Note: the PDK is modified. The flow below ran on ASAP7 with modified .lib files, in which the cells' delays, pin capacitances and power were randomly rescaled. The results are therefore not those of the original ASAP7. The other PDK files (.lef, .gds, wire RC) are unchanged.

File: src/rtl/result_to_ascii_pkg.sv
// result_to_ascii_pkg: shared states, ASCII constants and result width
package result_to_ascii_pkg;
  localparam int RES_W = 5;
  localparam logic [7:0] ASCII_PLUS = 8'd43;
  localparam logic [7:0] ASCII_MINUS = 8'd45;
  localparam logic [7:0] ASCII_ZERO = 8'd48;
  localparam logic [7:0] ASCII_NL = 8'd10;
  typedef enum logic [2:0] {
    IDLE,
    CONVERT,
    SEND_SIGN,
    SEND_TENS,
    SEND_ONES,
    SEND_TERM
  } state_t;
endpackage

File: src/rtl/result_to_ascii_dabble_step.sv
// dabble_step: one double-dabble iteration (add-3 correction, then shift) on {tens,ones,mag}
module dabble_step (
  input  logic [3:0] tens,
  input  logic [3:0] ones,
  input  logic [5:0] mag,
  output logic [3:0] tens_n,
  output logic [3:0] ones_n,
  output logic [5:0] mag_n
);
  logic [3:0] t, o;
  assign t = tens >= 4'd5 ? tens + 4'd3 : tens;
  assign o = ones >= 4'd5 ? ones + 4'd3 : ones;
  assign {tens_n, ones_n, mag_n} = {t[2:0], o, mag, 1'b0};
endmodule

File: src/rtl/result_to_ascii.sv
// result_to_ascii: turns a 5-bit adder result into a 4-character signed decimal record
module result_to_ascii
  import result_to_ascii_pkg::*;
#(
  parameter logic [7:0] SIGN_POS = ASCII_PLUS,
  parameter logic [7:0] TERM_CHAR = ASCII_NL
) (
  input  logic             clk,
  input  logic             rst,
  input  logic             in_valid,
  output logic             in_ready,
  input  logic [RES_W-1:0] s,
  input  logic             c5,
  input  logic             e,
  output logic             out_valid,
  input  logic             out_ready,
  output logic [7:0]       out_data
);
  state_t state, nxt;
  logic [2:0] cnt;
  logic [5:0] val, v_in, abs_v, mag, mag_n;
  logic [3:0] tens, ones, tens_n, ones_n;
  logic neg, send;
  logic [7:0] ch;
  // on overflow the carry-out is the true sign bit
  assign v_in = e ? {c5, s} : {s[RES_W-1], s};
  assign abs_v = val[5] ? -val : val;
  assign send = state == SEND_SIGN || state == SEND_TENS || state == SEND_ONES || state == SEND_TERM;
  assign in_ready = rst || state == IDLE;
  assign out_valid = !rst && send;
  assign out_data = rst ? 8'd0 : ch;
  dabble_step u_step (
    .tens  (tens),
    .ones  (ones),
    .mag   (mag),
    .tens_n(tens_n),
    .ones_n(ones_n),
    .mag_n (mag_n)
  );
  always_comb begin
    nxt = state;
    case (state)
      IDLE:      nxt = in_valid ? CONVERT : IDLE;
      CONVERT:   nxt = cnt == 3'd6 ? SEND_SIGN : CONVERT;
      SEND_SIGN: nxt = out_ready ? SEND_TENS : SEND_SIGN;
      SEND_TENS: nxt = out_ready ? SEND_ONES : SEND_TENS;
      SEND_ONES: nxt = out_ready ? SEND_TERM : SEND_ONES;
      SEND_TERM: nxt = out_ready ? IDLE : SEND_TERM;
      default:   nxt = IDLE;
    endcase
  end
  always_comb begin
    ch = 8'd0;
    case (state)
      SEND_SIGN: ch = neg ? ASCII_MINUS : SIGN_POS;
      SEND_TENS: ch = ASCII_ZERO + {4'd0, tens};
      SEND_ONES: ch = ASCII_ZERO + {4'd0, ones};
      SEND_TERM: ch = TERM_CHAR;
      default:   ch = 8'd0;
    endcase
  end
  // first CONVERT cycle loads the magnitude, the next six shift it into BCD
  always_ff @(posedge clk) begin
    if (rst) begin
      state <= IDLE;
      cnt <= 3'd0;
      val <= 6'd0;
      neg <= 1'b0;
      mag <= 6'd0;
      tens <= 4'd0;
      ones <= 4'd0;
    end else begin
      state <= nxt;
      if (state == IDLE && in_valid) begin
        val <= v_in;
        cnt <= 3'd0;
      end
      if (state == CONVERT) begin
        cnt <= cnt + 3'd1;
        if (cnt == 3'd0) begin
          neg <= val[5];
          mag <= abs_v;
          tens <= 4'd0;
          ones <= 4'd0;
        end else begin
          tens <= tens_n;
          ones <= ones_n;
          mag <= mag_n;
        end
      end
    end
  end
endmodule

File: config.mk
export PLATFORM = asap7
export DESIGN_NAME = result_to_ascii
export DESIGN_NICKNAME = d
export VERILOG_FILES = /design/src/rtl/result_to_ascii_pkg.sv /design/src/rtl/result_to_ascii_dabble_step.sv /design/src/rtl/result_to_ascii.sv
export SDC_FILE = /design/constraint.sdc
export NUM_CORES = 1
export LEC_CHECK = 0
export ABC_AREA = 1
export ABC_CLOCK_PERIOD_IN_PS = 610
export BUFFER_PORTS_ARGS = -buffer_cell BUFx4_ASAP7_75t_R
export CORE_MARGIN = 1
export CORE_UTILIZATION = 64
export CORNER = TC
export CTS_BUF_LIST = BUFx4_ASAP7_75t_R
export CTS_CLUSTER_DIAMETER = 25
export DETAILED_ROUTE_END_ITERATION = 10
export GPL_TIMING_DRIVEN = 0
export HOLD_SLACK_MARGIN = 10.0
export PLACE_DENSITY = 0.85
export SLEW_MARGIN = 25
export SYNTH_ARGS = -nofsm -noshare
export SYNTH_HDL_FRONTEND = slang
export SYNTH_HIERARCHICAL = 1
export SYNTH_MINIMUM_KEEP_SIZE = 0
export SYNTH_SLANG_ARGS = --single-unit
export TC_NLDM_LIB_FILES = /design/modified/asap7sc7p5t_AO_RVT_TT_nldm_211120.lib /design/modified/asap7sc7p5t_INVBUF_RVT_TT_nldm_220122.lib /design/modified/asap7sc7p5t_OA_RVT_TT_nldm_211120.lib /design/modified/asap7sc7p5t_SIMPLE_RVT_TT_nldm_211120.lib /design/modified/asap7sc7p5t_SEQ_RVT_TT_nldm_220123.lib
export TNS_END_PERCENT = 5
File: constraint.sdc
# times in ps, capacitances in fF
create_clock -name clk -period 610 [get_ports clk]
set_input_delay 183 -clock clk [delete_from_list [all_inputs] [get_ports clk]]
set_output_delay 183 -clock clk [all_outputs]
set_load 2 [all_outputs]
File: asap7_excerpts/config.mk
# Excerpt of asap7/config.mk
# The design's config.mk overrides what is set with ?=.
export DONT_USE_CELLS          = *x1p*_ASAP7* *xp*_ASAP7*
export DONT_USE_CELLS          += SDF* ICG*
export IO_PLACER_H             ?= M4
export IO_PLACER_V             ?= M5
export PLACE_DENSITY ?= 0.60
export MIN_ROUTING_LAYER       ?= M2
export MIN_CLK_ROUTING_LAYER   ?= M4
export MAX_ROUTING_LAYER       ?= M7
File: asap7_excerpts/tech.lef
# Excerpt of asap7/lef/asap7_tech_1x_201209.lef
LAYER M1
  TYPE ROUTING ;
  DIRECTION VERTICAL ;
  PITCH 0.036 ;
  WIDTH 0.018 ;
END M1
LAYER M2
  TYPE ROUTING ;
  DIRECTION HORIZONTAL ;
  WIDTH 0.018 ;
  PITCH 0.045 0.036 ;
END M2
LAYER M3
  TYPE ROUTING ;
  DIRECTION VERTICAL ;
  PITCH 0.036 ;
  WIDTH 0.018 ;
END M3
LAYER M4
  TYPE ROUTING ;
  DIRECTION HORIZONTAL ;
  PITCH 0.048 ;
  WIDTH 0.024 ;
END M4
LAYER M5
  TYPE ROUTING ;
  DIRECTION VERTICAL ;
  PITCH 0.048 ;
  WIDTH 0.024 ;
END M5
LAYER M6
  TYPE ROUTING ;
  DIRECTION HORIZONTAL ;
  PITCH 0.064 ;
  WIDTH 0.032 ;
END M6
LAYER M7
  TYPE ROUTING ;
  DIRECTION VERTICAL ;
  PITCH 0.064 ;
  WIDTH 0.032 ;
  TYPE ROUTING ;
  DIRECTION VERTICAL ;
END M7
# Excerpt of asap7/lef/asap7sc7p5t_28_R_1x_220121a.lef
SITE asap7sc7p5t
  CLASS CORE ;
  SIZE 0.054 BY 0.270 ;
END asap7sc7p5t
File: asap7_excerpts/setRC.tcl
# Excerpt of asap7/setRC.tcl
# kohm/um and fF/um, for estimates until the routed wires are extracted.
set_layer_rc -layer M2 -resistance 4.62311E-02 -capacitance 1.84542E-01
set_layer_rc -layer M3 -resistance 3.63251E-02 -capacitance 1.53955E-01
set_layer_rc -layer M4 -resistance 2.03083E-02 -capacitance 1.89434E-01
set_layer_rc -layer M5 -resistance 1.93005E-02 -capacitance 1.71593E-01
set_layer_rc -layer M6 -resistance 1.18619E-02 -capacitance 1.76146E-01
set_layer_rc -layer M7 -resistance 1.25311E-02 -capacitance 1.47030E-01
set_wire_rc -signal -resistance 3.23151E-02 -capacitance 1.73323E-01
set_wire_rc -clock -resistance 5.13971E-02 -capacitance 1.44549E-01
File: asap7_excerpts/modified/cells.lib
/* modified .lib (not the original values) */
/* An excerpt, not the whole library; the values are the modified ones that the flow read. Cells:
   for some kinds of gate, the type with the most instances after synthesis. Some cells of the worst
   setup path after layout are included. Some of that path's arcs have their delay table, with only
   the index points near the path's slews and loads. Of an arc's conditions, only those that set its
   delay on the path are kept. Further tables are examples, with their first few index points only.
   Units and nominal conditions, the same in each file, are given once. Other cells, attributes and
   tables are omitted. */
/* /design/modified/asap7sc7p5t_AO_RVT_TT_nldm_211120.lib (modified) */
library (asap7sc7p5t_AO_RVT_TT_nldm_211120) {
  delay_model : table_lookup;
  capacitive_load_unit (1,ff);
  leakage_power_unit : "1pW";
  time_unit : "1ps";
  voltage_unit : "1V";
  nom_voltage : 0.7;
  lu_table_template (delay_template_7x7_x1) {
    variable_1 : input_net_transition;
    variable_2 : total_output_net_capacitance;
  }
  power_lut_template (power_template_7x7_x1) {
    variable_1 : input_transition_time;
    variable_2 : total_output_net_capacitance;
  }
  cell (AOI21x1_ASAP7_75t_R) {
    area : 0.11664;
    leakage_power () {
      value : 126.959;
    }
    pin (Y) {
      direction : output;
      function : "(!A1 * !B) + (!A2 * !B)";
      timing () {
        related_pin : "A1";
        timing_sense : negative_unate;
        timing_type : combinational;
        cell_rise (delay_template_7x7_x1) {
          index_1 ("5, 10, 20");
          index_2 ("0.36, 0.72");
          values ( \
            "7.56607, 8.98102", \
            "8.72096, 10.1225", \
            "10.4441, 12.1313" \
          );
        }
      }
      internal_power () {
        related_pin : "B";
        when : "(!A1 * !A2)";
        rise_power (power_template_7x7_x1) {
          index_1 ("5, 10, 20");
          index_2 ("0.36, 0.72");
          values ( \
            "0.26634, 0.270484", \
            "0.260308, 0.265462", \
            "0.260032, 0.259968" \
          );
        }
      }
    }
    pin (A1) {
      direction : input;
      capacitance : 0.934517;
    }
    pin (A2) {
      direction : input;
      capacitance : 0.809163;
    }
    pin (B) {
      direction : input;
      capacitance : 0.952871;
    }
  }
}
/* /design/modified/asap7sc7p5t_INVBUF_RVT_TT_nldm_220122.lib (modified) */
library (asap7sc7p5t_INVBUF_RVT_TT_nldm_211120) {
  lu_table_template (delay_template_7x7_x1) {
    variable_1 : input_net_transition;
    variable_2 : total_output_net_capacitance;
  }
  power_lut_template (power_template_7x7_x1) {
    variable_1 : input_transition_time;
    variable_2 : total_output_net_capacitance;
  }
  cell (BUFx12f_ASAP7_75t_R) {
    area : 0.26244;
    pin (Y) {
      direction : output;
      function : "A";
      timing () {
        related_pin : "A";
        timing_sense : positive_unate;
        timing_type : combinational;
        cell_rise (delay_template_7x7_x1) {
          index_1 ("10, 20, 40");
          index_2 ("5.76, 11.52");
          values ( \
            "20.1836, 23.2609", \
            "24.0309, 27.0934", \
            "29.8238, 32.9659" \
          );
        }
      }
    }
    pin (A) {
      direction : input;
      capacitance : 1.66344;
    }
  }
  cell (BUFx2_ASAP7_75t_R) {
    area : 0.0729;
    leakage_power () {
      value : 76.3986;
    }
    pin (Y) {
      direction : output;
      function : "A";
      timing () {
        related_pin : "A";
        timing_sense : positive_unate;
        timing_type : combinational;
        cell_fall (delay_template_7x7_x1) {
          index_1 ("5, 10");
          index_2 ("2.88, 5.76, 11.52, 23.04");
          values ( \
            "25.6061, 31.8688, 43.3859, 65.7995", \
            "27.6374, 33.9008, 45.4185, 67.8732" \
          );
        }
      }
    }
    pin (A) {
      direction : input;
      capacitance : 0.379338;
    }
  }
  cell (BUFx4_ASAP7_75t_R) {
    area : 0.10206;
    pin (Y) {
      direction : output;
      function : "A";
      timing () {
        related_pin : "A";
        timing_sense : positive_unate;
        timing_type : combinational;
        cell_rise (delay_template_7x7_x1) {
          index_1 ("5, 10, 20");
          index_2 ("2.88, 5.76, 11.52");
          values ( \
            "28.2729, 32.8244, 40.5897", \
            "30.2365, 34.9879, 42.6434", \
            "34.4827, 39.0146, 46.7653" \
          );
        }
      }
    }
    pin (A) {
      direction : input;
      capacitance : 0.382513;
    }
  }
  cell (INVx1_ASAP7_75t_R) {
    area : 0.04374;
    leakage_power () {
      value : 32.23;
    }
    pin (Y) {
      direction : output;
      function : "!A";
      internal_power () {
        related_pin : "A";
        rise_power (power_template_7x7_x1) {
          index_1 ("5, 10, 20");
          index_2 ("0.72, 1.44, 2.88");
          values ( \
            "0.0887505, 0.0910726, 0.0926414", \
            "0.084853, 0.0870437, 0.0877146", \
            "0.0834864, 0.0848713, 0.0876241" \
          );
        }
      }
    }
    pin (A) {
      direction : input;
      capacitance : 0.471145;
    }
  }
  cell (INVx2_ASAP7_75t_R) {
    area : 0.05832;
    pin (Y) {
      direction : output;
      function : "!A";
      timing () {
        related_pin : "A";
        timing_sense : negative_unate;
        timing_type : combinational;
        cell_rise (delay_template_7x7_x1) {
          index_1 ("20, 40, 80");
          index_2 ("5.76, 11.52, 23.04");
          values ( \
            "22.6507, 35.0031, 59.7031", \
            "30.3142, 43.1642, 67.7754", \
            "41.5293, 58.7172, 84.4511" \
          );
        }
      }
    }
    pin (A) {
      direction : input;
      capacitance : 0.906536;
    }
  }
}
/* /design/modified/asap7sc7p5t_OA_RVT_TT_nldm_211120.lib (modified) */
library (asap7sc7p5t_OA_RVT_TT_nldm_211120) {
  lu_table_template (delay_template_7x7_x1) {
    variable_1 : input_net_transition;
    variable_2 : total_output_net_capacitance;
  }
  cell (OA21x2_ASAP7_75t_R) {
    area : 0.10206;
    pin (Y) {
      direction : output;
      function : "(A1 * B) + (A2 * B)";
      timing () {
        related_pin : "B";
        timing_sense : positive_unate;
        timing_type : combinational;
        when : "(A1 * !A2)";
        cell_rise (delay_template_7x7_x1) {
          index_1 ("5, 10, 20");
          index_2 ("1.44, 2.88");
          values ( \
            "26.3693, 30.8193", \
            "27.7618, 32.2097", \
            "30.5312, 34.972" \
          );
        }
      }
    }
    pin (A1) {
      direction : input;
      capacitance : 0.432654;
    }
    pin (A2) {
      direction : input;
      capacitance : 0.456215;
    }
    pin (B) {
      direction : input;
      capacitance : 0.44667;
    }
  }
  cell (OAI21x1_ASAP7_75t_R) {
    area : 0.11664;
    leakage_power () {
      value : 113.469;
    }
    pin (Y) {
      direction : output;
      function : "(!A1 * !A2) + (!B)";
    }
    pin (A1) {
      direction : input;
      capacitance : 0.867672;
    }
    pin (A2) {
      direction : input;
      capacitance : 0.742948;
    }
    pin (B) {
      direction : input;
      capacitance : 0.975538;
    }
  }
}
/* /design/modified/asap7sc7p5t_SIMPLE_RVT_TT_nldm_211120.lib (modified) */
library (asap7sc7p5t_SIMPLE_RVT_TT_nldm_211120) {
  lu_table_template (delay_template_7x7_x1) {
    variable_1 : input_net_transition;
    variable_2 : total_output_net_capacitance;
  }
  cell (AND2x2_ASAP7_75t_R) {
    area : 0.08748;
    leakage_power () {
      value : 121.327;
    }
    pin (Y) {
      direction : output;
      function : "(A * B)";
      timing () {
        related_pin : "A";
        timing_sense : positive_unate;
        timing_type : combinational;
        cell_rise (delay_template_7x7_x1) {
          index_1 ("5, 10");
          index_2 ("1.44, 2.88, 5.76");
          values ( \
            "24.1346, 28.585, 36.3171", \
            "25.639, 30.076, 37.8379" \
          );
        }
      }
    }
    pin (A) {
      direction : input;
      capacitance : 0.45916;
    }
    pin (B) {
      direction : input;
      capacitance : 0.500006;
    }
  }
  cell (NAND2x1_ASAP7_75t_R) {
    area : 0.08748;
    leakage_power () {
      value : 62.0401;
    }
    pin (Y) {
      direction : output;
      function : "(!A) + (!B)";
      timing () {
        related_pin : "A";
        timing_sense : negative_unate;
        timing_type : combinational;
        cell_rise (delay_template_7x7_x1) {
          index_1 ("5, 10");
          index_2 ("0.72, 1.44, 2.88");
          values ( \
            "15.1506, 19.4783, 27.9193", \
            "17.655, 22.1248, 30.5377" \
          );
        }
      }
    }
    pin (A) {
      direction : input;
      capacitance : 0.742637;
    }
    pin (B) {
      direction : input;
      capacitance : 0.742748;
    }
  }
  cell (NOR2x1_ASAP7_75t_R) {
    area : 0.08748;
    leakage_power () {
      value : 40.2108;
    }
    pin (Y) {
      direction : output;
      function : "(!A * !B)";
      timing () {
        related_pin : "A";
        timing_sense : negative_unate;
        timing_type : combinational;
        cell_rise (delay_template_7x7_x1) {
          index_1 ("5, 10, 20");
          index_2 ("0.72, 1.44");
          values ( \
            "9.30614, 12.1194", \
            "10.8138, 13.6492", \
            "13.2076, 16.3627" \
          );
        }
      }
    }
    pin (A) {
      direction : input;
      capacitance : 0.831129;
    }
    pin (B) {
      direction : input;
      capacitance : 0.844259;
    }
  }
  cell (OR2x2_ASAP7_75t_R) {
    area : 0.08748;
    leakage_power () {
      value : 117.145;
    }
    pin (Y) {
      direction : output;
      function : "(A) + (B)";
      timing () {
        related_pin : "A";
        timing_sense : positive_unate;
        timing_type : combinational;
        cell_rise (delay_template_7x7_x1) {
          index_1 ("5, 10, 20");
          index_2 ("1.44, 2.88");
          values ( \
            "24.6709, 29.1695", \
            "27.0233, 31.5431", \
            "31.5134, 35.9749" \
          );
        }
      }
    }
    pin (A) {
      direction : input;
      capacitance : 0.445911;
    }
    pin (B) {
      direction : input;
      capacitance : 0.458272;
    }
  }
  cell (TIELOx1_ASAP7_75t_R) {
    area : 0.04374;
    leakage_power () {
      value : 1.20858;
    }
    pin (L) {
      direction : output;
      function : "0";
    }
  }
  cell (XOR2x2_ASAP7_75t_R) {
    area : 0.16038;
    leakage_power () {
      value : 126.826;
    }
    pin (Y) {
      direction : output;
      function : "(A * !B) + (!A * B)";
      timing () {
        related_pin : "A";
        timing_sense : positive_unate;
        timing_type : combinational;
        when : "!B";
        cell_rise (delay_template_7x7_x1) {
          index_1 ("5, 10");
          index_2 ("1.44, 2.88");
          values ( \
            "17.246, 20.1708", \
            "18.1491, 21.072" \
          );
        }
      }
    }
    pin (A) {
      direction : input;
      capacitance : 0.699836;
    }
    pin (B) {
      direction : input;
      capacitance : 0.738744;
    }
  }
}
/* /design/modified/asap7sc7p5t_SEQ_RVT_TT_nldm_220123.lib (modified) */
library (asap7sc7p5t_SEQ_RVT_TT_nldm_220123) {
  lu_table_template (delay_template_7x7) {
    variable_1 : input_net_transition;
    variable_2 : total_output_net_capacitance;
  }
  power_lut_template (passive_power_template_7x1) {
    variable_1 : input_transition_time;
  }
  cell (DFFHQNx1_ASAP7_75t_R) {
    area : 0.2916;
    leakage_power () {
      value : 174.6;
    }
    pin (QN) {
      direction : output;
      function : "IQN";
      timing () {
        related_pin : "CLK";
        timing_sense : non_unate;
        timing_type : rising_edge;
        cell_rise (delay_template_7x7) {
          index_1 ("5, 10, 20");
          index_2 ("0.72, 1.44");
          values ( \
            "48.2922, 53.3113", \
            "50.0696, 55.0944", \
            "53.4257, 58.4519" \
          );
        }
      }
    }
    pin (CLK) {
      direction : input;
      capacitance : 0.455747;
      internal_power () {
        when : "(!D * !QN)";
        fall_power (passive_power_template_7x1) {
          index_1 ("5, 10, 20");
          values ( \
            "0.573837, 0.570405, 0.564506" \
          );
        }
      }
    }
    pin (D) {
      direction : input;
      capacitance : 0.536469;
    }
    ff (IQN,IQNN) {
      clocked_on : "CLK";
      next_state : "!D";
    }
  }
}
The following results are with the modified .lib, not the original.
* Word-level counts from Yosys, hierarchy flattened
Cells that the tools add are included.
Word-level totals: logic and storage cells 51, bits of input ports 11, register bits 27
Operators by class: add/sub/neg operators 6, reductions and logical operators 11, magnitude comparators 2, equality and inequality tests 6, multiplexer cells 19
Operators by type and width (number):
- 7-bit one-hot mux with 4 select lines | 1
- 3-bit 2-to-1 mux | 6
- 6-bit 2-to-1 mux | 3
- 3-bit one-hot mux with 6 select lines | 1
- 6-bit by 4-bit adder with 7-bit output, first input constant | 2
- 4-bit 2-to-1 mux | 3
- 3-bit equality test, second input constant | 3
- 4-bit by 3-bit greater-or-equal comparator with 1-bit output, second input constant | 2
- 8-bit 2-to-1 mux | 1
- 3-bit by 2-bit equality test with 1-bit output, second input constant | 2
- 3-bit logical NOT | 2
- 6-bit negator | 1
- 4-bit by 2-bit adder with 4-bit output, second input constant | 1
- 1-bit logical OR | 4
- 3-bit by 1-bit adder with 3-bit output, second input constant | 1
- 3-bit by 2-bit adder with 3-bit output, second input constant | 1
- 3-bit by 1-bit equality test with 1-bit output, second input constant | 1
- 1-bit 2-to-1 mux | 3
- 1-bit logical AND | 2
- 2-bit 2-to-1 mux | 1
- 2-bit AND reduction | 1
- 2-bit nonzero test | 1
- 1-bit logical NOT | 1

* Depth between registers and ports, before layout
depth in word-level cells 5, depth in mapped cells 7

* By module
The synthesis kept the hierarchy.
By module, submodules not included:
- result_to_ascii | sequential area each 7.873 sq um, area an instance 26.317 sq um, instances 1, cells each 222
- dabble_step | sequential area each 0.000 sq um, area an instance 4.228 sq um, instances 1, cells each 43

* Least setup slack after synthesis
No wires, ideal clock.
path type input port to output port, start input port rst, end output port out_data[5], buffers on the path 2, arrival time 289.2 ps, cell stages on the path 4, setup slack 137.8 ps, cells stage by stage BUFx2 -> INVx2 -> BUFx12f -> OA21x2
On the way: cells in the longest elaborated chain, start to end 1
RTL lines:
- start: declaration | line result_to_ascii.sv:9 | input logic rst,
- 8-bit 2-to-1 mux | line result_to_ascii.sv:31 | assign out_data = rst ? 8'd0 : ch;
- end: declaration | line result_to_ascii.sv:17 | output logic [7:0] out_data
Every way passes these cells.

* Worst setup path after layout
Ends and elaborated chain as after synthesis.

* Cells and area after synthesis, for the excerpt's cell types
Instances and area:
- INVx1 | number 52, total area 2.274 sq um
- AOI21x1 | number 37, total area 4.316 sq um
- DFFHQNx1 | number 27, total area 7.873 sq um
- NOR2x1 | number 21, total area 1.837 sq um
- BUFx2 | number 16, total area 1.166 sq um
- OAI21x1 | number 13, total area 1.516 sq um
- OA21x2 | number 12, total area 1.225 sq um
- AND2x2 | number 8, total area 0.700 sq um
- NAND2x1 | number 8, total area 0.700 sq um
- XOR2x2 | number 4, total area 0.642 sq um
- BUFx12f | number 3, total area 0.787 sq um
- INVx2 | number 3, total area 0.175 sq um
- TIELOx1 | number 2, total area 0.087 sq um
- OR2x2 | number 1, total area 0.087 sq um
- other types (16) | number 58, total area 7.159 sq um
- total | number 265, total area 30.545 sq um

* Worst setup path after layout, arc by arc
With extracted wires. A load is pins plus wire; the timer also models wire resistance, so a delay can differ from the table's value at that load.
Launch: path type input port to output port, input arrival 183.0 ps
Arcs:
- BUFx2 | pins A->Y, edge in and out fall->fall, wire delay to the input 0.0 ps, slew at the input 0.1 ps, load 6.82 fF, arc delay 31.7 ps
- INVx2 | pins A->Y, edge in and out fall->rise, wire delay to the input 0.5 ps, slew at the input 34.0 ps, load 6.18 fF, arc delay 28.7 ps
- BUFx12f | pins A->Y, edge in and out rise->rise, wire delay to the input 0.4 ps, slew at the input 37.3 ps, load 9.45 fF, arc delay 30.4 ps
- OA21x2 | pins B->Y, edge in and out rise->rise, wire delay to the input 0.4 ps, slew at the input 16.7 ps, load 0.68 fF, arc delay 27.3 ps
- BUFx4 | pins A->Y, edge in and out rise->rise, wire delay to the input 0.1 ps, slew at the input 11.1 ps, load 2.11 fF, arc delay 29.4 ps
At the end point: arrival time 332.0 ps, required time 427.0 ps, setup slack 95.0 ps

The following results are with the modified .lib, not the original.
==> run summary <==
M4 Wirelength - 27 µm
layout cell share with drive strength beyond 1 - 28.0%
Reg clk slew, reported paths - 32 ps
final worst-path cycle share - 84.4%
row cnt - 25
Max VDD drop - 1.35 mV
Post-Synthesis Cell Area - 30.5 µm²
Tot Pwr - 137 µW
cells after synthesis - 265
antenna-violating nets left - 0
synth warn - 33
post-synth top area share - 25.8%
worst skew pair latency - 65 ps
Layout area overhead - 11.4%
critical path required time - 427 ps
status - completed
TritonCTS clock tree - done
Crit-path slowest cell - BUFx2
critical-path cell list - BUFx2 -> INVx2 -> BUFx12f -> OA21x2 -> BUFx4
Arr. time, crit path - 332 ps
Ant. Diodes - 0
most frequent cells in the layout - 53 x INVx1, 37 x AOI21x1, 27 x DFFHQNx1
Die Wd - 8.91 µm
Most Crowded Layer GR - M3
CTS H-tree depth - 1
Final Hold Viols - 0
Hold Crit Depth - 2
Max-Cap Viols - 0
sequential element share of the synthesized area - 25.8%
reg-to-reg critical path startpoint - state[2]
clk buf depth - 2
clk sinks - 27
RSZ-0062 raised after global routing - no
Power Density - 4010 nW/µm²
critical path type - input port to output port
Setup violations, final - 0
placed instance area - 33.7 µm²
family with the most delay on the worst path - buffers and inverters
All-Layer GR Usage - 8.09%
Via density - 5.95
largest net degree at the start of global routing - 15
Die Ht - 8.91 µm
routed vias - 2000
setup ws final - 95.0 ps
Initial DRT Pass Iterations - 2
TNS Setup - 0 ps
Area contributors post-synth - DFFHQNx1 26%, AOI21x1 14%, INVx1 7.4%
Startpoint Class - input port
WL M2 - 180 µm
Yosys top cell by area - DFFHQNx1
Die Area - 79.4 µm²
number of setup buffers added after CTS - 0
Hold Path Class - register to register
leading cell type in the layout, fill and taps excluded - INVx1
fmax - 1.94 GHz
initial DRC count - 14
critical path fanouts, max - 10
Endpoint, Worst Hold - mag[4]
reg-to-reg slack, setup - 372 ps
Slew headroom - 78.8%
Placer Congestion - 0.535
global route total overflow - 0
FF+latch count, synth - 27
nets - 298
Worst Path Buf+Inv - 4
crit end category - output port
M2 GRT Util - 16.8%
input/output buffers - 16
routed len/inst - 1.39 µm
routing usage on M4 - 2.31%
Final Max Slew Viols - 0
Post-CTS Hold Buffers - 0
effective utilization at floorplan - 66.0%
Pleak - 22.0 nW
post-detail-place hpwl - 375 µm
Syn Area/Cell - 0.115 µm²
vias in the first global route - 1935
first-pass GRT wire length - 820 µm
M3 Usage GRT - 17.6%
final design area excluding fillers - 34.0 µm²
total CTS buffers - 3
drt total wl - 468 µm
core area - 46.3 µm²
IO Pins - 21
Tmin final - 515 ps
# resized after CTS - 0
R2R depth - 6
slowest stage delay, CP - 32 ps
CTS root buf - BUFx4
DRC violations left - 0
Worst Skew - 2.99 ps
Routed M3 length - 249 µm
actual slew at the worst max-slew pin - 67.9 ps
Netlist cell types - 30
hold path start - mag[4]
r2r endpoint - tens[2]
post-place setup slack - 95.4 ps
[Yosys cell counts]
master,number
AND2x2,8
AND3x1,4
AND4x2,1
AO21x1,22
AO31x2,1
AOI211x1,6
AOI21x1,37
AOI22x1,5
BUFx12f,3
BUFx2,16
BUFx3,1
BUFx4f,2
BUFx6f,4
DFFHQNx1,27
INVx1,52
INVx2,3
INVx3,1
NAND2x1,8
NAND2x2,1
NAND3x1,2
NAND3x2,1
NOR2x1,21
NOR2x2,2
NOR3x1,4
OA21x2,12
OAI21x1,13
OR2x2,1
OR3x1,1
TIELOx1,2
XOR2x2,4
[stage by stage]
step / hold WS [ps] / util [%] / instances
2_1_floorplan: 60.7 / - / 266
3_3_place_gp: 62.3 / 72.8 / 332
3_5_place_dp: 64.5 / 72.8 / 332
4_1_cts: 64.3 / 73.5 / 336
5_1_grt: 65.2 / 73.5 / 336
6_report: 63.7 / 73.5 / 336
[cell type report]
| class | instances | area (µm²) |
|---|---|---|
| tie | 3 | 0.131 |
| timing repair buffer | 16 | 1.63 |
| sequential | 27 | 7.87 |
| inverter | 56 | 2.52 |
| fill | 278 | 12.3 |
| clock buffer | 3 | 0.306 |
| clock inverter | 1 | 0.0437 |
| buffer | 26 | 2.86 |
| tap | 50 | 1.46 |
| multi-input combinational | 154 | 17.2 |
[cell families after synthesis]
family                 count (synthesis)  share of synthesized area (%)
other                                  2                          0.286
XOR/XNOR                               4                           2.10
AND/OR/NAND/NOR                       54                           18.2
buffers and inverters                 82                           17.6
flip-flops                            27                           25.8
AO/OA/AOI/OAI                         96                           36.0
[state kept, by name, summed over array words and instances, names as in the netlist]
| signal | cells |
|---|---|
| state | 3 |
| cnt | 3 |
| ones | 4 |
| val | 6 |
| neg | 1 |
| mag | 6 |
| tens | 4 |
[routing by layer]
| layer | vias up | part of all wire (%) |
|---|---|---|
| M2 | 1059 | 38 |
| M6 | 0 | 0 |
| M1 | 870 | - |
| M3 | 56 | 53 |
| M7 | - | 0 |
| M5 | 0 | 2.1 |
| M4 | 15 | 5.8 |
[worst max path at each step]
stage                     startpoint          end  cells past startpoint
after floorplan                  rst  out_data[5]                      4
after global placement           rst  out_data[5]                      5
after detailed placement         rst  out_data[5]                      5
after CTS                        rst  out_data[5]                      5
after global routing             rst  out_data[5]                      5
final                            rst  out_data[5]                      5
[power by group]
| group | leakage (nW) | internal (mW) | switching, mW |
|---|---|---|---|
| Combinational | 17.2 | 0.0235 | 0.0267 |
| Clock | 0.217 | 0.0104 | 0.0151 |
| Sequential | 4.59 | 0.0586 | 0.00235 |
| Total | 22.0 | 0.0925 | 0.0441 |
[worst register-to-register path, delay by kind of cell, from the launching register on]
kind,cells,stage delay (ps)
AOI/OAI and AO/OA,1,18
buffers and inverters,2,54
DFF,1,75
and+or+nand+nor,3,82
(Power assumes the default switching activity.)
